The PDK used here is IHP SG13G2 with a modified .lib file: the timing, capacitance and power values were changed, while the .lef, .gds and wire RC files are unchanged. All results below are for the modified .lib, and differ from what the original PDK gives.

--- config.mk ---
export PLATFORM = ihp-sg13g2
export DESIGN_NAME = encode_instr_serializer
export DESIGN_NICKNAME = d
export VERILOG_FILES = /design/src/rtl/encode_instr_serializer_pkg.sv /design/src/rtl/encode_le_field_mux.sv /design/src/rtl/encode_instr_serializer.sv
export SDC_FILE = /design/constraint.sdc
export NUM_CORES = 1
export LEC_CHECK = 0
export ABC_AREA = 0
export CAP_MARGIN = 40
export CELL_PAD_IN_SITES_DETAIL_PLACEMENT = 1
export CELL_PAD_IN_SITES_GLOBAL_PLACEMENT = 1
export CORE_MARGIN = 20
export CORE_UTILIZATION = 43
export DETAILED_ROUTE_END_ITERATION = 6
export DONT_BUFFER_PORTS = 1
export GPL_ROUTABILITY_DRIVEN = 0
export GPL_TIMING_DRIVEN = 0
export LIB_FILES = /design/modified/sg13g2_stdcell_typ_1p20V_25C.lib
export PLACE_DENSITY = 0.74
export SLEW_MARGIN = 10
export SYNTH_ARGS = -nofsm -noshare
export SYNTH_HDL_FRONTEND = slang
export SYNTH_SLANG_ARGS = --single-unit
--- constraint.sdc ---
create_clock -name clk -period 1.7 [get_ports clk]
set_input_delay 0.34 -clock clk [delete_from_list [all_inputs] [get_ports clk]]
set_output_delay 0.34 -clock clk [all_outputs]
set_load 0.005 [all_outputs]
--- src/rtl/encode_instr_serializer_pkg.sv ---
// encode_instr_serializer_pkg: shared states, size codes, descriptor type and helpers
package encode_instr_serializer_pkg;

    typedef enum logic [2:0] {
        IDLE  = 3'd0,
        ESC   = 3'd1,
        OPC   = 3'd2,
        MODRM = 3'd3,
        SIB   = 3'd4,
        DISP  = 3'd5,
        IMM   = 3'd6
    } state_e;

    localparam logic [1:0] SZ_NONE = 2'd0;
    localparam logic [1:0] SZ_1    = 2'd1;
    localparam logic [1:0] SZ_2    = 2'd2;
    localparam logic [1:0] SZ_4    = 2'd3;

    typedef struct packed {
        logic        is_2byte;
        logic [7:0]  opc;
        logic        has_modrm;
        logic [7:0]  modrm;
        logic        has_sib;
        logic [7:0]  sib;
        logic [1:0]  disp_size;
        logic [31:0] disp;
        logic [1:0]  imm_size;
        logic [31:0] imm;
    } desc_t;

    function automatic logic [2:0] size_bytes(input logic [1:0] code);
        return code == SZ_4 ? 3'd4 : code == SZ_2 ? 3'd2 : code == SZ_1 ? 3'd1 : 3'd0;
    endfunction

    function automatic logic [3:0] instr_length(input desc_t d);
        return 4'(d.is_2byte) + 4'd1 + 4'(d.has_modrm) + 4'(d.has_modrm & d.has_sib)
             + 4'(size_bytes(d.disp_size)) + 4'(size_bytes(d.imm_size));
    endfunction

    // First present field strictly after s; SIB only counts when ModRM is present.
    function automatic state_e next_field(input desc_t d, input state_e s);
        logic [6:0] pres;
        state_e     n;
        pres = {d.imm_size != SZ_NONE, d.disp_size != SZ_NONE, d.has_modrm & d.has_sib,
                d.has_modrm, 1'b1, d.is_2byte, 1'b0};
        n = IDLE;
        for (int i = 6; i > 0; i--)
            if (i > int'(s) && pres[i]) n = state_e'(3'(i));
        return n;
    endfunction

endpackage

--- src/rtl/encode_le_field_mux.sv ---
// encode_le_field_mux: picks little-endian byte cnt of a 32-bit field and flags its final byte
module encode_le_field_mux
    import encode_instr_serializer_pkg::*;
(
    input  logic [31:0] field,
    input  logic [1:0]  size,
    input  logic [1:0]  cnt,
    output logic [7:0]  sel_byte,
    output logic        is_last
);

    assign sel_byte = field[{cnt, 3'b000} +: 8];
    assign is_last  = {1'b0, cnt} == size_bytes(size) - 3'd1;

endmodule

--- src/rtl/encode_instr_serializer.sv ---
// encode_instr_serializer: emits the encoded bytes of one decoded x86 descriptor on a byte stream
module encode_instr_serializer
    import encode_instr_serializer_pkg::*;
#(
    parameter logic [7:0] ESC_BYTE = 8'h0F,
    parameter int          MAX_LEN  = 12,
    localparam int         LW       = $clog2(MAX_LEN + 1)
) (
    input  logic          clk,
    input  logic          rst_n,
    input  logic          in_valid,
    output logic          in_ready,
    input  logic          is_2byte,
    input  logic [7:0]    opc_byte,
    input  logic          has_modrm,
    input  logic [7:0]    modrm,
    input  logic          has_sib,
    input  logic [7:0]    sib,
    input  logic [1:0]    disp_size,
    input  logic [31:0]   disp,
    input  logic [1:0]    imm_size,
    input  logic [31:0]   imm,
    output logic          out_valid,
    input  logic          out_ready,
    output logic [7:0]    out_byte,
    output logic          out_last,
    output logic [LW-1:0] instr_len
);

    state_e        state_q, state_d, nxt;
    desc_t         desc_q, desc_d, in_desc;
    logic [1:0]    cnt_q, cnt_d;
    logic [LW-1:0] len_q, len_d;
    logic [7:0]    disp_byte, imm_byte;
    logic          disp_last, imm_last, field_done;

    assign in_desc = '{is_2byte: is_2byte, opc: opc_byte, has_modrm: has_modrm, modrm: modrm,
                       has_sib: has_sib, sib: sib, disp_size: disp_size, disp: disp,
                       imm_size: imm_size, imm: imm};

    encode_le_field_mux u_disp (
        .field    (desc_q.disp),
        .size     (desc_q.disp_size),
        .cnt      (cnt_q),
        .sel_byte (disp_byte),
        .is_last  (disp_last)
    );

    encode_le_field_mux u_imm (
        .field    (desc_q.imm),
        .size     (desc_q.imm_size),
        .cnt      (cnt_q),
        .sel_byte (imm_byte),
        .is_last  (imm_last)
    );

    assign nxt        = next_field(desc_q, state_q);
    assign field_done = state_q == DISP ? disp_last : state_q == IMM ? imm_last : 1'b1;
    assign in_ready   = state_q == IDLE;
    assign out_valid  = state_q != IDLE;
    assign out_last   = out_valid && field_done && nxt == IDLE;
    assign instr_len  = len_q;
    assign out_byte   = state_q == ESC   ? ESC_BYTE     :
                        state_q == OPC   ? desc_q.opc   :
                        state_q == MODRM ? desc_q.modrm :
                        state_q == SIB   ? desc_q.sib   :
                        state_q == DISP  ? disp_byte    :
                        state_q == IMM   ? imm_byte     : 8'h00;

    // Accept a descriptor in IDLE, otherwise step byte/field on each stream handshake.
    always_comb begin
        state_d = state_q;
        desc_d  = desc_q;
        cnt_d   = cnt_q;
        len_d   = len_q;
        if (state_q == IDLE) begin
            if (in_valid) begin
                desc_d  = in_desc;
                len_d   = LW'(instr_length(in_desc));
                state_d = next_field(in_desc, IDLE);
                cnt_d   = 2'd0;
            end
        end else if (out_ready) begin
            state_d = field_done ? nxt : state_q;
            cnt_d   = field_done ? 2'd0 : cnt_q + 2'd1;
        end
    end

    // State, latched descriptor, byte counter and length registers.
    always_ff @(posedge clk or negedge rst_n) begin
        if (!rst_n) begin
            state_q <= IDLE;
            desc_q  <= '0;
            cnt_q   <= 2'd0;
            len_q   <= '0;
        end else begin
            state_q <= state_d;
            desc_q  <= desc_d;
            cnt_q   <= cnt_d;
            len_q   <= len_d;
        end
    end

endmodule

--- ihp-sg13g2_excerpts/config.mk ---
# Some lines of ihp-sg13g2/config.mk
# The design's config.mk overrides what is set with ?=.
export DONT_USE_CELLS += \
sg13g2_lgcp_1 \
sg13g2_sighold \
sg13g2_slgcp_1 \
sg13g2_dfrbp_2
export CORE_MARGIN ?= 17.5
export PLACE_DENSITY ?= 0.65
export MIN_ROUTING_LAYER    ?= Metal2
export MAX_ROUTING_LAYER    ?= Metal5
--- ihp-sg13g2_excerpts/tech.lef ---
# Some lines of ihp-sg13g2/lef/sg13g2_tech.lef
LAYER Metal1
  TYPE ROUTING ;
  DIRECTION HORIZONTAL ;
  PITCH 0.42 ;
  WIDTH 0.16 ;
END Metal1
LAYER Metal2
  TYPE ROUTING ;
  DIRECTION VERTICAL ;
  PITCH 0.48 ;
  WIDTH 0.20 ;
END Metal2
LAYER Metal3
  TYPE ROUTING ;
  DIRECTION HORIZONTAL ;
  PITCH 0.42 ;
  WIDTH 0.20 ;
END Metal3
LAYER Metal4
  TYPE ROUTING ;
  DIRECTION VERTICAL ;
  PITCH 0.48 ;
  WIDTH 0.20 ;
END Metal4
LAYER Metal5
  TYPE ROUTING ;
  DIRECTION HORIZONTAL ;
  PITCH 0.42 ;
  WIDTH 0.20 ;
END Metal5
# Some lines of ihp-sg13g2/lef/sg13g2_stdcell.lef
SITE CoreSite
  CLASS CORE ;
  SIZE 0.48 BY 3.78 ;
END CoreSite
--- ihp-sg13g2_excerpts/setRC.tcl ---
# Some lines of ihp-sg13g2/setRC.tcl
# Resistance in kohm and capacitance in pF, per um of wire. Final timing uses extracted values instead.
set_layer_rc -layer Metal2 -resistance 2.53519E-03 -capacitance 1.69121E-04
set_layer_rc -layer Metal3 -resistance 1.54329E-03 -capacitance 1.82832E-04
set_layer_rc -layer Metal4 -resistance 6.31424E-04 -capacitance 1.66454E-04
set_layer_rc -layer Metal5 -resistance 6.84051E-04 -capacitance 8.57431E-05
set_wire_rc -signal -resistance 2.07259E-03 -capacitance 1.73072E-04
set_wire_rc -clock -resistance 2.48603E-03 -capacitance 1.44812E-04
--- ihp-sg13g2_excerpts/modified/cells.lib ---
/* Modified .lib (not the original IHP SG13G2 values) */
/* An excerpt, not the whole library; the values are the modified ones that the flow read. It holds,
   for a selection of cell families, the type with the most instances after synthesis of run 1. Some
   cells of the worst setup path after layout of run 1 are included. Delay tables are given for some
   arcs of that path, cut to the rows and columns near its slews and loads. Of an arc's conditions,
   only those that set its delay on the path are kept. Further tables are examples, with their first
   few index points only. Other cells, attributes and tables are omitted. */
/* /design/modified/sg13g2_stdcell_typ_1p20V_25C.lib (modified) */
library (sg13g2_stdcell_typ_1p20V_25C) {
  delay_model : table_lookup;
  capacitive_load_unit (1,pf);
  leakage_power_unit : "1pW";
  time_unit : "1ns";
  voltage_unit : "1V";
  input_threshold_pct_fall : 50;
  input_threshold_pct_rise : 50;
  nom_voltage : 1.2;
  output_threshold_pct_fall : 50;
  output_threshold_pct_rise : 50;
  slew_lower_threshold_pct_fall : 20;
  slew_lower_threshold_pct_rise : 20;
  slew_upper_threshold_pct_fall : 80;
  slew_upper_threshold_pct_rise : 80;
  power_lut_template (POWER_7x7ds1) {
    variable_1 : input_transition_time;
    variable_2 : total_output_net_capacitance;
  }
  lu_table_template (TIMING_DELAY_7x7ds1) {
    variable_1 : input_net_transition;
    variable_2 : total_output_net_capacitance;
  }
  power_lut_template (passive_POWER_7x1ds1) {
    variable_1 : input_transition_time;
  }
  cell (sg13g2_a221oi_1) {
    area : 14.5152;
    pin (Y) {
      direction : "output";
      function : "!((A1*A2)+(B1*B2)+C1)";
      max_capacitance : 0.3;
      timing () {
        related_pin : "B2";
        timing_sense : negative_unate;
        timing_type : combinational;
        when : "(A1 * !A2 * B1 * !C1)";
        cell_rise (TIMING_DELAY_7x7ds1) {
          index_1 ("0.0186, 0.0966");
          index_2 ("0.001, 0.0234, 0.039");
          values ( \
            "0.129877, 0.371349, 0.537425", \
            "0.164883, 0.408484, 0.574963" \
          );
        }
      }
    }
    pin (A1) {
      direction : "input";
      capacitance : 0.00222491;
    }
    pin (A2) {
      direction : "input";
      capacitance : 0.00225185;
    }
    pin (B1) {
      direction : "input";
      capacitance : 0.0021934;
    }
    pin (B2) {
      direction : "input";
      capacitance : 0.00226544;
    }
    pin (C1) {
      direction : "input";
      capacitance : 0.00214193;
    }
  }
  cell (sg13g2_a22oi_1) {
    area : 10.8486;
    cell_leakage_power : 95.8169;
    pin (Y) {
      direction : "output";
      function : "!((A1*A2)+(B1*B2))";
      max_capacitance : 0.3;
    }
    pin (A1) {
      direction : "input";
      capacitance : 0.00232771;
    }
    pin (A2) {
      direction : "input";
      capacitance : 0.00232177;
    }
    pin (B1) {
      direction : "input";
      capacitance : 0.0022784;
    }
    pin (B2) {
      direction : "input";
      capacitance : 0.00226154;
    }
  }
  cell (sg13g2_and2_1) {
    area : 9.072;
    cell_leakage_power : 92.1987;
    pin (X) {
      direction : "output";
      function : "(A*B)";
      max_capacitance : 0.3;
    }
    pin (A) {
      direction : "input";
      capacitance : 0.00259341;
    }
    pin (B) {
      direction : "input";
      capacitance : 0.00258684;
    }
  }
  cell (sg13g2_and2_2) {
    area : 10.8864;
    pin (X) {
      direction : "output";
      function : "(A*B)";
      max_capacitance : 0.6;
      timing () {
        related_pin : "B";
        timing_sense : positive_unate;
        timing_type : combinational;
        cell_fall (TIMING_DELAY_7x7ds1) {
          index_1 ("0.0186, 0.0966");
          index_2 ("0.001, 0.0468");
          values ( \
            "0.102806, 0.192056", \
            "0.157521, 0.247969" \
          );
        }
      }
    }
    pin (A) {
      direction : "input";
      capacitance : 0.00258941;
    }
    pin (B) {
      direction : "input";
      capacitance : 0.00260428;
    }
  }
  cell (sg13g2_buf_2) {
    area : 9.072;
    cell_leakage_power : 216.039;
    pin (X) {
      direction : "output";
      function : "A";
      max_capacitance : 0.6;
    }
    pin (A) {
      direction : "input";
      capacitance : 0.0024621;
    }
  }
  cell (sg13g2_buf_8) {
    area : 23.5872;
    pin (X) {
      direction : "output";
      function : "A";
      max_capacitance : 2.4;
      timing () {
        related_pin : "A";
        timing_sense : positive_unate;
        timing_type : combinational;
        cell_rise (TIMING_DELAY_7x7ds1) {
          index_1 ("0.0186, 0.0966");
          index_2 ("0.001, 0.1872");
          values ( \
            "0.0787773, 0.181483", \
            "0.132087, 0.23645" \
          );
        }
      }
    }
    pin (A) {
      direction : "input";
      capacitance : 0.00805183;
    }
  }
  cell (sg13g2_dfrbpq_1) {
    area : 48.9888;
    cell_leakage_power : 653.46;
    pin (Q) {
      direction : "output";
      function : "IQ";
      max_capacitance : 0.3;
    }
    pin (CLK) {
      direction : "input";
      capacitance : 0.0026035;
      internal_power () {
        rise_power (passive_POWER_7x1ds1) {
          index_1 ("0.0186, 0.0966");
          values ( \
            "0.00839557, 0.00810198" \
          );
        }
      }
    }
    pin (D) {
      direction : "input";
      capacitance : 0.00133444;
    }
    pin (RESET_B) {
      direction : "input";
      capacitance : 0.00478146;
    }
    ff (IQ,IQN) {
      clear : "RESET_B'";
      clocked_on : "CLK";
      next_state : "D";
    }
  }
  cell (sg13g2_dfrbpq_2) {
    area : 50.8032;
    pin (Q) {
      direction : "output";
      function : "IQ";
      max_capacitance : 0.6;
      timing () {
        related_pin : "CLK";
        timing_sense : non_unate;
        timing_type : rising_edge;
        cell_rise (TIMING_DELAY_7x7ds1) {
          index_1 ("0.0186, 0.0966, 0.174");
          index_2 ("0.001, 0.0468");
          values ( \
            "0.133983, 0.191396", \
            "0.164022, 0.221428", \
            "0.184572, 0.241965" \
          );
        }
      }
    }
    pin (CLK) {
      direction : "input";
      capacitance : 0.00261232;
    }
    pin (D) {
      direction : "input";
      capacitance : 0.00133788;
    }
    pin (RESET_B) {
      direction : "input";
      capacitance : 0.00482288;
    }
    ff (IQ,IQN) {
      clear : "RESET_B'";
      clocked_on : "CLK";
      next_state : "D";
    }
  }
  cell (sg13g2_inv_1) {
    area : 5.4432;
    cell_leakage_power : 77.4939;
    pin (Y) {
      direction : "output";
      function : "!(A)";
      max_capacitance : 0.3;
      timing () {
        related_pin : "A";
        timing_sense : negative_unate;
        timing_type : combinational;
        cell_fall (TIMING_DELAY_7x7ds1) {
          index_1 ("0.174, 0.3294");
          index_2 ("0.001, 0.0234, 0.039");
          values ( \
            "0.0514149, 0.154933, 0.200095", \
            "0.0652475, 0.206897, 0.265157" \
          );
        }
      }
    }
    pin (A) {
      direction : "input";
      capacitance : 0.00260938;
    }
  }
  cell (sg13g2_mux2_1) {
    area : 18.144;
    cell_leakage_power : 317.777;
    pin (X) {
      direction : "output";
      function : "(!S*A0)+(S*A1)";
      max_capacitance : 0.3;
      timing () {
        related_pin : "A0";
        timing_sense : positive_unate;
        timing_type : combinational;
        cell_rise (TIMING_DELAY_7x7ds1) {
          index_1 ("0.0186, 0.0966");
          index_2 ("0.001, 0.0234, 0.039");
          values ( \
            "0.0606548, 0.114873, 0.148953", \
            "0.08792, 0.142394, 0.176548" \
          );
        }
      }
      internal_power () {
        related_pin : "S";
        rise_power (POWER_7x7ds1) {
          index_1 ("0.0186, 0.0966, 0.174");
          index_2 ("0.001, 0.0234");
          values ( \
            "0.00971214, 0.0101194", \
            "0.00961441, 0.010001", \
            "0.00958103, 0.00989186" \
          );
        }
      }
    }
    pin (A0) {
      direction : "input";
      capacitance : 0.00297519;
    }
    pin (A1) {
      direction : "input";
      capacitance : 0.00308653;
    }
    pin (S) {
      direction : "input";
      capacitance : 0.00540383;
    }
  }
  cell (sg13g2_nand2_1) {
    area : 7.2576;
    cell_leakage_power : 92.62;
    pin (Y) {
      direction : "output";
      function : "!(A*B)";
      max_capacitance : 0.3;
      timing () {
        related_pin : "A";
        timing_sense : negative_unate;
        timing_type : combinational;
        cell_rise (TIMING_DELAY_7x7ds1) {
          index_1 ("0.0186, 0.0966, 0.174");
          index_2 ("0.001, 0.0234, 0.039");
          values ( \
            "0.0231724, 0.0885975, 0.132698", \
            "0.0445797, 0.132103, 0.177777", \
            "0.0552629, 0.166574, 0.217703" \
          );
        }
      }
    }
    pin (A) {
      direction : "input";
      capacitance : 0.00285707;
    }
    pin (B) {
      direction : "input";
      capacitance : 0.00294834;
    }
  }
  cell (sg13g2_nor2b_1) {
    area : 9.072;
    cell_leakage_power : 184.966;
    pin (Y) {
      direction : "output";
      function : "!(A+!B_N)";
      max_capacitance : 0.3;
    }
    pin (A) {
      direction : "input";
      capacitance : 0.00301118;
    }
    pin (B_N) {
      direction : "input";
      capacitance : 0.00233391;
    }
  }
  cell (sg13g2_nor2b_2) {
    area : 12.7008;
    pin (Y) {
      direction : "output";
      function : "!(A+!B_N)";
      max_capacitance : 0.6;
      timing () {
        related_pin : "A";
        timing_sense : negative_unate;
        timing_type : combinational;
        cell_fall (TIMING_DELAY_7x7ds1) {
          index_1 ("0.0186, 0.0966, 0.174");
          index_2 ("0.001, 0.0468");
          values ( \
            "0.0154402, 0.0586832", \
            "0.0302575, 0.0942572", \
            "0.0380544, 0.121009" \
          );
        }
      }
    }
    pin (A) {
      direction : "input";
      capacitance : 0.0058418;
    }
    pin (B_N) {
      direction : "input";
      capacitance : 0.00276088;
    }
  }
  cell (sg13g2_o21ai_1) {
    area : 9.072;
    cell_leakage_power : 84.8488;
    pin (Y) {
      direction : "output";
      function : "!((A1+A2)*B1)";
      max_capacitance : 0.3;
      timing () {
        related_pin : "A1";
        timing_sense : negative_unate;
        timing_type : combinational;
        cell_rise (TIMING_DELAY_7x7ds1) {
          index_1 ("0.0186, 0.0966");
          index_2 ("0.001, 0.0234, 0.039");
          values ( \
            "0.0681783, 0.2281, 0.337604", \
            "0.0972553, 0.261153, 0.370945" \
          );
        }
      }
      internal_power () {
        related_pin : "B1";
        rise_power (POWER_7x7ds1) {
          index_1 ("0.0186, 0.0966, 0.174");
          index_2 ("0.001, 0.0234, 0.039");
          values ( \
            "0.00162257, 0.00211461, 0.00210731", \
            "0.00147563, 0.00188848, 0.00192582", \
            "0.00161769, 0.00174989, 0.00188053" \
          );
        }
      }
    }
    pin (A1) {
      direction : "input";
      capacitance : 0.00286582;
    }
    pin (A2) {
      direction : "input";
      capacitance : 0.00283951;
    }
    pin (B1) {
      direction : "input";
      capacitance : 0.00272819;
    }
  }
  cell (sg13g2_or2_1) {
    area : 9.072;
    cell_leakage_power : 136.725;
    pin (X) {
      direction : "output";
      function : "(A+B)";
      max_capacitance : 0.3;
      timing () {
        related_pin : "A";
        timing_sense : positive_unate;
        timing_type : combinational;
        cell_rise (TIMING_DELAY_7x7ds1) {
          index_1 ("0.0186, 0.0966");
          index_2 ("0.001, 0.0234, 0.039");
          values ( \
            "0.077786, 0.168831, 0.228768", \
            "0.129072, 0.220839, 0.280849" \
          );
        }
      }
    }
    pin (A) {
      direction : "input";
      capacitance : 0.00229594;
    }
    pin (B) {
      direction : "input";
      capacitance : 0.00213632;
    }
  }
  cell (sg13g2_xnor2_1) {
    area : 14.5152;
    cell_leakage_power : 179.186;
    pin (Y) {
      direction : "output";
      function : "!(A^B)";
      max_capacitance : 0.3;
      timing () {
        related_pin : "A";
        timing_sense : non_unate;
        timing_type : combinational;
        cell_rise (TIMING_DELAY_7x7ds1) {
          index_1 ("0.0186, 0.0966, 0.174");
          index_2 ("0.001, 0.0234, 0.039");
          values ( \
            "0.0407971, 0.139811, 0.20726", \
            "0.0614534, 0.163937, 0.231659", \
            "0.0742854, 0.184775, 0.253082" \
          );
        }
      }
    }
    pin (A) {
      direction : "input";
      capacitance : 0.00522826;
    }
    pin (B) {
      direction : "input";
      capacitance : 0.00473213;
    }
  }
}
The following results are with the modified .lib, not the original.
---- Cells and area after synthesis of run 1, for the excerpt's cell types ----
instances and area
  library cell                   count  area (um^2)
  dfrbpq_1                       103    5045.8
  mux2_1                         99     1796.3
  o21ai_1                        26     235.9
  a22oi_1                        21     227.8
  nand2_1                        21     152.4
  inv_1                          13     70.8
  buf_2                          12     108.9
  nor2b_1                        11     99.8
  and2_1                         7      63.5
  a221oi_1                       6      87.1
  xnor2_1                        5      72.6
  or2_1                          5      45.4
  buf_8                          2      47.2
  types not in the excerpt (16)  93     1424.3
  all cells                      424    9477.6

---- Worst setup path after layout of run 1, arc by arc ----
With extracted wires. A load is pins plus wire; the timer also models wire resistance, so a delay can differ from the table's value at that load.
start of the path
  kind .................................... register -> output
  clock arrival at the launching flip-flop .. 0.4274 ns
arcs
  library cell  timing arc  edge in and out  input wire delay (ns)  slew at the input (ns)  fanout  output load (pF)  arc delay (ns)  output arrival (ns)
  dfrbpq_2      CLK -> Q    rise -> rise     0.0000                 0.0453                  2       0.0220            0.1704          0.5978
  buf_16        A -> X      rise -> rise     0.0003                 0.0454                  3       0.0329            0.1060          0.7042
  buf_8         A -> X      rise -> rise     0.0001                 0.0326                  4       0.0270            0.1025          0.8068
  nor2b_2       A -> Y      rise -> fall     0.0005                 0.0378                  2       0.0066            0.0249          0.8322
  and2_2        B -> X      fall -> fall     0.0001                 0.0219                  2       0.0137            0.1297          0.9620
  buf_8         A -> X      fall -> fall     0.0002                 0.0490                  3       0.0224            0.1200          1.0822
  buf_8         A -> X      fall -> fall     0.0005                 0.0347                  6       0.0396            0.1184          1.2010
  a221oi_1      B2 -> Y     fall -> rise     0.0012                 0.0420                  1       0.0084            0.2201          1.4223
  inv_1         A -> Y      rise -> fall     0.0001                 0.2035                  1       0.0079            0.0881          1.5105
at the end point
  data arrival time ....................... 1.5106 ns
  required time ........................... 1.3600 ns
  slack ................................... -0.1506 ns

The following results are with the modified .lib, not the original.
==> results of run 1 <==
-- cells in the final DEF, fill, tap and decap left out, drive strengths merged --
cell           n
nor3           4
o21ai         26
nand2b         4
or2            5
xnor2          5
nand3b         2
a22oi         21
and2           7
a221oi         6
dfrbpq       103
buf           94
mux4          16
inv           22
nand2         23
nor2b         11
xor2           2
nor4           1
dlygate4sd3   84
nor2          10
a21o           7
mux2          99
a21oi         20
nand3          4
-- where the power goes --
| group | switching (mW) | internal [mW] | total [mW] |
|---|---|---|---|
| Sequential | 0.529 | 3.75 | 4.28 |
| Clock | 0.740 | 2.08 | 2.82 |
| Combinational | 1.37 | 2.63 | 4.00 |
-- logic make-up after synthesis --
| kind of cell | after synthesis | synth area share |
|---|---|---|
| AOI/OAI and AO/OA | 80 | 0.08664 |
| xor gates and xnor gates | 7 | 0.01072 |
| and+or+nand+nor | 71 | 0.06471 |
| buffers and inverters | 48 | 0.05169 |
| muxes | 115 | 0.2538 |
| DFF | 103 | 0.5324 |
-- area by class of cell --
type | instances | area share
Buffer | 27 | 0.04220
Clock buffer | 17 | 0.05908
Clock inverter | 9 | 0.003862
Inverter | 13 | 0.005722
Multi-Input combinational cell | 273 | 0.3150
Sequential cell | 103 | 0.3985
Timing Repair Buffer | 134 | 0.1757
-- worst register-to-register path, delay by kind of cell (launching register included) --
| family | cells | stage delay, ns |
|---|---|---|
| buffers and inverters | 6 | 0.81 |
| muxes | 1 | 0.16 |
| and+or+nand+nor | 2 | 0.41 |
| DFF | 1 | 0.17 |
-- registers in the layout, summed over array words and instances (netlist names) --
register	count
instr_len	4
cnt_q	2
desc_q	94
state_q	3
-- how the worst max path moves through the flow --
stage                          endpoint  cells after the start
3_3_place_gp                out_byte[5]                      6
6_report                    out_byte[1]                      8
4_1_cts                     out_byte[2]                      8
3_5_place_dp      desc_q[9]$_DFFE_PN0P_                     10
2_1_floorplan  instr_len[1]$_DFFE_PN0P_                      9
5_1_grt                     out_byte[2]                      8
-- Yosys cell counts --
library cell	number	area, µm²
dfrbpq_1	103	5046
mux2_1	99	1796
o21ai_1	26	235.9
a22oi_1	21	227.8
nand2_1	21	152.4
a21oi_1	20	181.4
mux4_1	16	609.6
inv_1	13	70.76
buf_2	12	108.9
nor2b_1	11	99.79
buf_1	10	72.58
buf_4	10	145.2
nor2_1	10	72.58
a21o_1	7	88.91
and2_1	7	63.50
a221oi_1	6	87.09
or2_1	5	45.36
xnor2_1	5	72.58
nand3_1	4	36.29
nand2b_1	3	27.22
nor3_1	3	27.22
buf_8	2	47.17
nand2_2	2	21.77
nand3b_1	2	25.40
xor2_1	2	29.03
buf_16	1	45.36
nand2b_2	1	14.52
nor3_2	1	16.33
nor4_1	1	10.89
-- repair_timing --
| item | in CTS | in global routing |
|---|---|---|
| pin swaps | 11 | 14 |
| hold buffers | 60 | 24 |
| endpoints found under the setup margin | 100 | 83 |
| gates resized for setup | 88 | 16 |
| setup buffers | 21 | 5 |
| endpoints found under the hold margin | 60 | 27 |
| cloned | 0 | 0 |
-- routing by layer --
layer / vias up / share of wire / track usage
Metal1: 1943 / - / -
Metal2: 1981 / 0.58 / 0.2296
Metal3: 67 / 0.40 / 0.1283
Metal4: 0 / 0.019 / 0
Metal5: - / 0 / 0
==> flow_summary.ini, run 1 <==
[status]
status = complete, but fails checks
failed_checks = fanout limit, setup timing

[synth]
syn_inst = 424
ys_warn_count = 1
syn-num-nets = 523
ys_types = 29
post_synth.cell_area_avg_um2 = 22.35
netlist_area_um2 = 9478
yosysSeqAreaShare = 0.5324
ys_seq_elements = 103

[floorplan]
die_x_um = 188.5
die_area_um2 = 35520
placementRows = 38
n_tap_cell = 0
die_h_um = 188.5
pin_count = 114
initial_core_util = 0.4463
core_um2 = 21240

[setup_path]
cp-start-kind = register
path_cells = buf_16 -> buf_8 -> nor2b_2 -> and2_2 -> buf_8 -> buf_8 -> a221oi_1 -> inv_1
worst_ep_arrival_time_ns = 1.51
cp_max_fo = 6
crit_path_start = state_q[0]$_DFFE_PN0P_
r2r_setup_slack_ns = 0.06
cp_slowest_cell = a221oi_1
worstRegToRegCells = 9
crit_path_end_kind = output port
r2r-start = state_q[0]$_DFFE_PN0P_
critical_path.most_common_cell = buf_8
cp_top_family = buffers and inverters
r2r_end = desc_q[38]$_DFFE_PN0P_
critical_path_required_ns = 1.36
path_class = reg -> out
slowest_delay_ns = 0.22
crit_buf_inv = 5

[cts]
cts_tree = built
clock-sinks = 103
clk_latency_ns = 0.43
cts_buffer_depth = 2
root_buffer = buf_8
cts_buffers = 17
clk_pin_slew_ns = 0.05
cts_max_level = 4

[timing]
setup_violations = 9
skew_ns = 0.004804
finalSetupTns_ns = -0.9576
fmax_mhz = 540.4
rsz0062_at_grt = yes
min_period_ns = 1.851
drv_fanout = 1
drv_slew = 0
period_share = 1.089
timing.final.ws_setup_ns = -0.1505
hold_ws_ns = 0.0008087
max-slew-margin-rel = 0.8775
finalHoldViolations = 0
worst_slew_pin_slew_ns = 0.3071

[global_routing]
grt_overflow = 0
grt_pass1_wl_mm = 34.14
grt_max_degree = 104
track_usage = 0.08657
grt_pass1_vias = 4207
antenna_found_initial = 0

[finish]
final_area_um2 = 12680
area_growth_pct = 33.82
nFillCells = 1174
layout-drive-gt1-share = 0.1632
fin_nets = 668
post-route-util = 0.5973
multi_input_comb_area_um2 = 3995
register_area_um2 = 5055
n_antenna_cell = 0
final_cells = 576

[detailed_routing]
drc = 0
drt.antenna.violating_nets = 0
route.metal4.wl_um = 459
viasPerCell = 6.929
drtPass1Iterations = 4
detail_route.wl_per_cell_um = 42.27
drt_iter0_markers = 236
wl_mm = 24.35
wl_metal3_mm = 9.775
wl_metal2_mm = 14.12
vias = 3991

[power]
ir_drop_uv = 18080
power.density_nw_per_um2 = 875.8
cellLeakagePower_nw = 553.6
p_total_mw = 11.11

[placement]
dp_cells = 450
placed_area_um2 = 9667
place_ws_ns = -0.7424
hpwl_mm = 16.08
port_buffers = 0

[job]
max_cap_viol_count = 0

[hold_path]
min_path_type = in -> async
Power figures use the tool's default switching activity.
==> run 2, diff against run 1 <==
--- a/config.mk
+++ b/config.mk
@@ -9,6 +9,7 @@
 export CAP_MARGIN = 40
 export CELL_PAD_IN_SITES_DETAIL_PLACEMENT = 1
 export CELL_PAD_IN_SITES_GLOBAL_PLACEMENT = 1
+export CORE_ASPECT_RATIO = 0.8
 export CORE_MARGIN = 20
 export CORE_UTILIZATION = 43
 export DETAILED_ROUTE_END_ITERATION = 6
The following results are with the modified .lib, not the original.
==> flow_summary.ini, run 2 (synthesized netlist as in run 1, its figures left out) <==
[status]
status = complete, but fails checks
failed_checks = fanout limit, setup timing

[floorplan]
pin_count = 114
die_x_um = 206.0
placementRows = 34
initial_core_util = 0.4454
die_area_um2 = 35590
core_um2 = 21280
n_tap_cell = 0
die_h_um = 172.8

[power]
cellLeakagePower_nw = 552.2
ir_drop_uv = 11840
power.density_nw_per_um2 = 857.7

[placement]
hpwl_mm = 16.53
place_ws_ns = -0.7776
dp_cells = 450
port_buffers = 0

[timing]
rsz0062_at_grt = yes
min_period_ns = 1.797
fmax_mhz = 556.4
drv_fanout = 2
timing.final.ws_setup_ns = -0.09716
worst_slew_pin_slew_ns = 0.5604
setup_violations = 8
drv_slew = 0
skew_ns = 0.009518
period_share = 1.057
max-slew-margin-rel = 0.7765
finalHoldViolations = 0

[global_routing]
grt_pass1_wl_mm = 34.65
grt_overflow = 0
grt_use_metal3 = 0.1457
track_usage = 0.09024
grt_pass1_vias = 4319
grt_max_degree = 104
globalRoutemetal2Util = 0.2234
top_usage_layer = Metal2
antenna_found_initial = 0
grt.metal4_usage = 0.001946

[finish]
largest_register = desc_q
register_area_um2 = 5053
layout-drive-gt1-share = 0.1689
n_antenna_cell = 0
largest_reg_flops = 94
multi_input_comb_area_um2 = 4028
layout_commonest_cell = dfrbpq_1
nFillCells = 1168
final_cells = 586
final_cell_mix = 99 x dfrbpq_1, 98 x mux2_1, 87 x dlygate4sd3_1
area_growth_pct = 35.70
post-route-util = 0.6043
fin_nets = 678

[detailed_routing]
drc = 0
detail_route.wl_per_cell_um = 40.91
drtPass1Iterations = 4
viasPerCell = 6.662
wl_mm = 23.98
drt_iter0_markers = 220
vias = 3904
drt.antenna.violating_nets = 0

[cts]
root_buffer = buf_8
cts_max_level = 4
clk_latency_ns = 0.43
clock-sinks = 103
cts_buffers = 17
cts_tree = built
clk_pin_slew_ns = 0.05
cts_buffer_depth = 2

[setup_path]
r2r_setup_slack_ns = 0.10
cp_max_fo = 8
path_class = reg -> out
critical_path_required_ns = 1.36
worst_ep_arrival_time_ns = 1.46
cp-start-kind = register
crit_path_end_kind = output port

[job]
max_cap_viol_count = 0

[hold_path]
min_path_type = in -> async
==> run 2: cell types whose count changed in the layout (fill, tap and decap cells not counted), sizes merged <==
cell         before  now
dlygate4sd3      84   87
buf              94  101
==> run 2: power by group <==
| group | internal (mW) | switching [mW] |
|---|---|---|
| Combinational | 2.64 | 1.35 |
| Sequential | 3.75 | 0.507 |
| Clock | 2.08 | 0.705 |
==> run 2: worst paths after layout <==
path	start	end	depth (start not counted)
worst max-delay path	state_q[2]$_DFFE_PN0P_	out_byte[0]	7
worst min-delay path	rst_n	desc_q[91]$_DFFE_PN0P_	0
worst max register to register	state_q[1]$_DFFE_PN0P_	desc_q[82]$_DFFE_PN0P_	8
worst min register to register	desc_q[77]$_DFFE_PN0P_	desc_q[77]$_DFFE_PN0P_	1
max in group asynchronous	rst_n	state_q[1]$_DFFE_PN0P_	1
min in group clk	imm[22]	desc_q[22]$_DFFE_PN0P_	1
==> run 2: repair_timing <==
action | CTS | global route
endpoints found under the hold margin | 79 | 21
pin swaps | 16 | 15
hold buffers | 79 | 8
setup buffers | 24 | 10
setup endpoints to repair | 100 | 32
resized for setup | 102 | 11
==> run 2: layer usage <==
metal	wire, µm	share of wire
Metal2	12800	0.53
Metal3	10790	0.45
Metal4	391	0.016
Metal5	0	0
==> run 2: final cells by class <==
| class | instances | area share |
|---|---|---|
| flip-flops and latches | 103 | 0.3929 |
| multi-input cells | 273 | 0.3132 |
| repair buffers | 144 | 0.1784 |
| clock buffers | 17 | 0.05826 |
| plain buffers | 27 | 0.04782 |
| inverters | 13 | 0.005643 |
| clock inverters | 9 | 0.003809 |
==> run 2: through the flow <==
step / area (µm²) / power [mW] / setup TNS [ns] / hold slack (ns)
finish: 12860 / 11.03 / -0.4855 / 0.001713
global route: 12860 / 11.51 / -1.499 / 0.0007840
CTS: 12590 / 10.87 / -0.5147 / 0.001599
detailed placement: 9667 / 7.100 / -49.72 / 0.2420
global placement: 9478 / 6.867 / -0.2716 / 0.2406
floorplan: 9478 / 6.266 / 0 / 0.2259
==> run 2: critical path, cell delays in order (launching register included) <==
cell      delay, ns
dfrbpq_1       0.22
buf_8          0.16
buf_4          0.16
nor2b_2        0.06
a21oi_2        0.08
o21ai_1        0.08
a221oi_1       0.16
inv_1          0.11
==> run 3, diff against run 2 <==
--- a/config.mk
+++ b/config.mk
@@ -5,8 +5,8 @@
 export SDC_FILE = /design/constraint.sdc
 export NUM_CORES = 1
 export LEC_CHECK = 0
-export ABC_AREA = 0
-export CAP_MARGIN = 40
+export ABC_AREA = 1
+export CAP_MARGIN = 20
 export CELL_PAD_IN_SITES_DETAIL_PLACEMENT = 1
 export CELL_PAD_IN_SITES_GLOBAL_PLACEMENT = 1
 export CORE_ASPECT_RATIO = 0.8
@@ -17,7 +17,7 @@
 export GPL_ROUTABILITY_DRIVEN = 0
 export GPL_TIMING_DRIVEN = 0
 export LIB_FILES = /design/modified/sg13g2_stdcell_typ_1p20V_25C.lib
-export PLACE_DENSITY = 0.74
+export PLACE_DENSITY = 0.75
 export SLEW_MARGIN = 10
 export SYNTH_ARGS = -nofsm -noshare
 export SYNTH_HDL_FRONTEND = slang
The following results are with the modified .lib, not the original.
==> flow_summary.ini, run 3 <==
[status]
status = complete, but fails checks
failed_checks = hold timing, fanout limit, setup timing

[synth]
ys_types = 28
syn_inst = 482
yosysSeqAreaShare = 0.5398
post_synth.cell_area_avg_um2 = 19.39
syn-num-nets = 581
synth-main-ff-cell = dfrbpq_1
yosys.area.top_type = dfrbpq_1
netlist_area_um2 = 9348
synthTopCellsByCount = 103 x dfrbpq_1, 69 x mux2_1, 48 x inv_1, 44 x nor2_1, 34 x a21oi_1
ys_warn_count = 1
synth_top_area_frac = 0.5398
synth_area_leaders = dfrbpq_1 54%, mux2_1 13%, nor2_1 3.4%
ys_seq_elements = 103
yosysMostFrequentCell = dfrbpq_1

[power]
cellLeakagePower_nw = 543.2
ir_drop_uv = 7489
power.density_nw_per_um2 = 514.2

[detailed_routing]
vias = 4206
wl_mm = 25.57
drtPass1Iterations = 4
detail_route.wl_per_cell_um = 39.64
drt_iter0_markers = 230
viasPerCell = 6.521
drc = 0
drt.antenna.violating_nets = 0

[finish]
layout_commonest_cell = dfrbpq_1
area_growth_pct = 31.64
n_antenna_cell = 0
nFillCells = 1241
register_area_um2 = 5055
multi_input_comb_area_um2 = 3505
largest_register = desc_q
largest_reg_flops = 94
final_cell_mix = 98 x dfrbpq_1, 89 x dlygate4sd3_1, 69 x mux2_1
fin_nets = 737
layout-drive-gt1-share = 0.1395
final_cells = 645

[timing]
setup_violations = 8
period_share = 1.079
drv_fanout = 1
min_period_ns = 1.835
max-slew-margin-rel = 0.8116
worst_slew_pin_slew_ns = 0.4723
finalSetupTns_ns = -0.7802
timing.final.ws_setup_ns = -0.1348
skew_ns = 0.01151
finalHoldViolations = 2
rsz0062_at_grt = yes
fmax_mhz = 545.0
hold_ws_ns = -0.003189
drv_slew = 0

[global_routing]
grt_pass1_wl_mm = 37.12
antenna_found_initial = 0
grt_pass1_vias = 4617
track_usage = 0.09826
grt_overflow = 0
grt_max_degree = 104

[job]
max_cap_viol_count = 0

[cts]
clk_pin_slew_ns = 0.05
clk_latency_ns = 0.44
cts_buffer_depth = 2
clock-sinks = 103
cts_buffers = 17
cts_tree = built
root_buffer = buf_8
cts_max_level = 4

[floorplan]
pin_count = 114
core_um2 = 21160
placementRows = 34
die_x_um = 204.8
n_tap_cell = 0
die_area_um2 = 35210
initial_core_util = 0.4418
die_h_um = 171.9

[setup_path]
cp_slowest_cell = dfrbpq_2
cp-start-kind = register
worstRegToRegCells = 9
cp_max_fo = 8
crit_buf_inv = 3
path_depth = 7
crit_path_end_kind = output port
cp_top_family = buffers and inverters
worst_ep_arrival_time_ns = 1.49
slowest_delay_ns = 0.21
path_class = reg -> out
critical_path_required_ns = 1.36
path_cells = inv_8 -> nor2_2 -> buf_8 -> buf_16 -> a221oi_1 -> nor4_1 -> o21ai_1

[placement]
hpwl_mm = 17.56
port_buffers = 0
place_ws_ns = -0.4661
dp_cells = 501

[hold_path]
min_path_type = in -> async
## run 3: cell types whose count changed after synthesis, sizes merged, moves of 5 or more
cell	previous run	this run
a21oi	20	35
and2	7	0
buf	35	23
inv	13	52
mux2	99	69
mux4	16	0
nand2b	4	19
nand4	0	12
nor2	10	50
nor3	4	11
o21ai	26	19
or2	5	0
## run 3: final timing paths
check,from,end,slack (ns)
worst min register to register,desc_q[80]$_DFFE_PN0P_,desc_q[80]$_DFFE_PN0P_,0.25
worst max-delay path,cnt_q[1]$_DFFE_PN0P_,out_byte[5],-0.13
max in group asynchronous,rst_n,desc_q[8]$_DFFE_PN0P_,1.63
worst max register to register,state_q[0]$_DFFE_PN0P_,desc_q[49]$_DFFE_PN0P_,0.09
min in group clk,disp[22],desc_q[56]$_DFFE_PN0P_,0.01
worst min-delay path,rst_n,desc_q[78]$_DFFE_PN0P_,-0.003
## run 3: timing repair
action / 4_1_cts / 5_1_grt
setup buffers: 31 / 9
pin swaps: 27 / 21
hold endpoints to repair: 83 / 6
gates resized for setup: 62 / 11
endpoints found under the setup margin: 49 / 33
hold buffers: 83 / 6
cloned: 0 / 0
## run 3: final cells by class
cell class                 count  area share
buffer                        18     0.04070
clock buffer                  17     0.06090
clock inverter                 9    0.003981
inverter                      52     0.02787
multi-input combinational    304      0.2849
sequential                   103      0.4108
timing repair buffer         142      0.1709
## run 3: stage by stage
stage,power [mW],hold WS (ns),cell area [µm²],utilization
6_report,6.327,-0.003189,12310,0.5815
5_1_grt,6.476,0.001248,12310,0.5815
4_1_cts,6.348,0.0005256,12270,0.5800
3_5_place_dp,2.977,0.2416,9486,0.4483
3_3_place_gp,2.936,0.2404,9348,0.4418
2_1_floorplan,2.808,0.2245,9348,-
## run 3: logic make-up (layout without fill, tap and decap cells)
group / count (synthesis) / in the layout / synth area share
mux: 69 / 69 / 0.1339
buf+inv: 75 / 238 / 0.09046
simple gates: 139 / 139 / 0.1273
flops: 103 / 103 / 0.5398
xor+xnor: 11 / 11 / 0.01708
compound gates: 85 / 85 / 0.09134
## run 3: per-layer routing
layer	wire [µm]	GRT usage	vias up
Metal1	-	-	2050
Metal3	10950	0.1515	100
Metal2	13890	0.2509	2056
Metal5	0	0	-
Metal4	731	0.003619	0
## run 3: power by group
part / switching [mW] / total (mW) / internal, mW
Sequential: 0.0322 / 2.47 / 2.44
Clock: 0.731 / 2.82 / 2.09
Combinational: 0.376 / 1.04 / 0.660
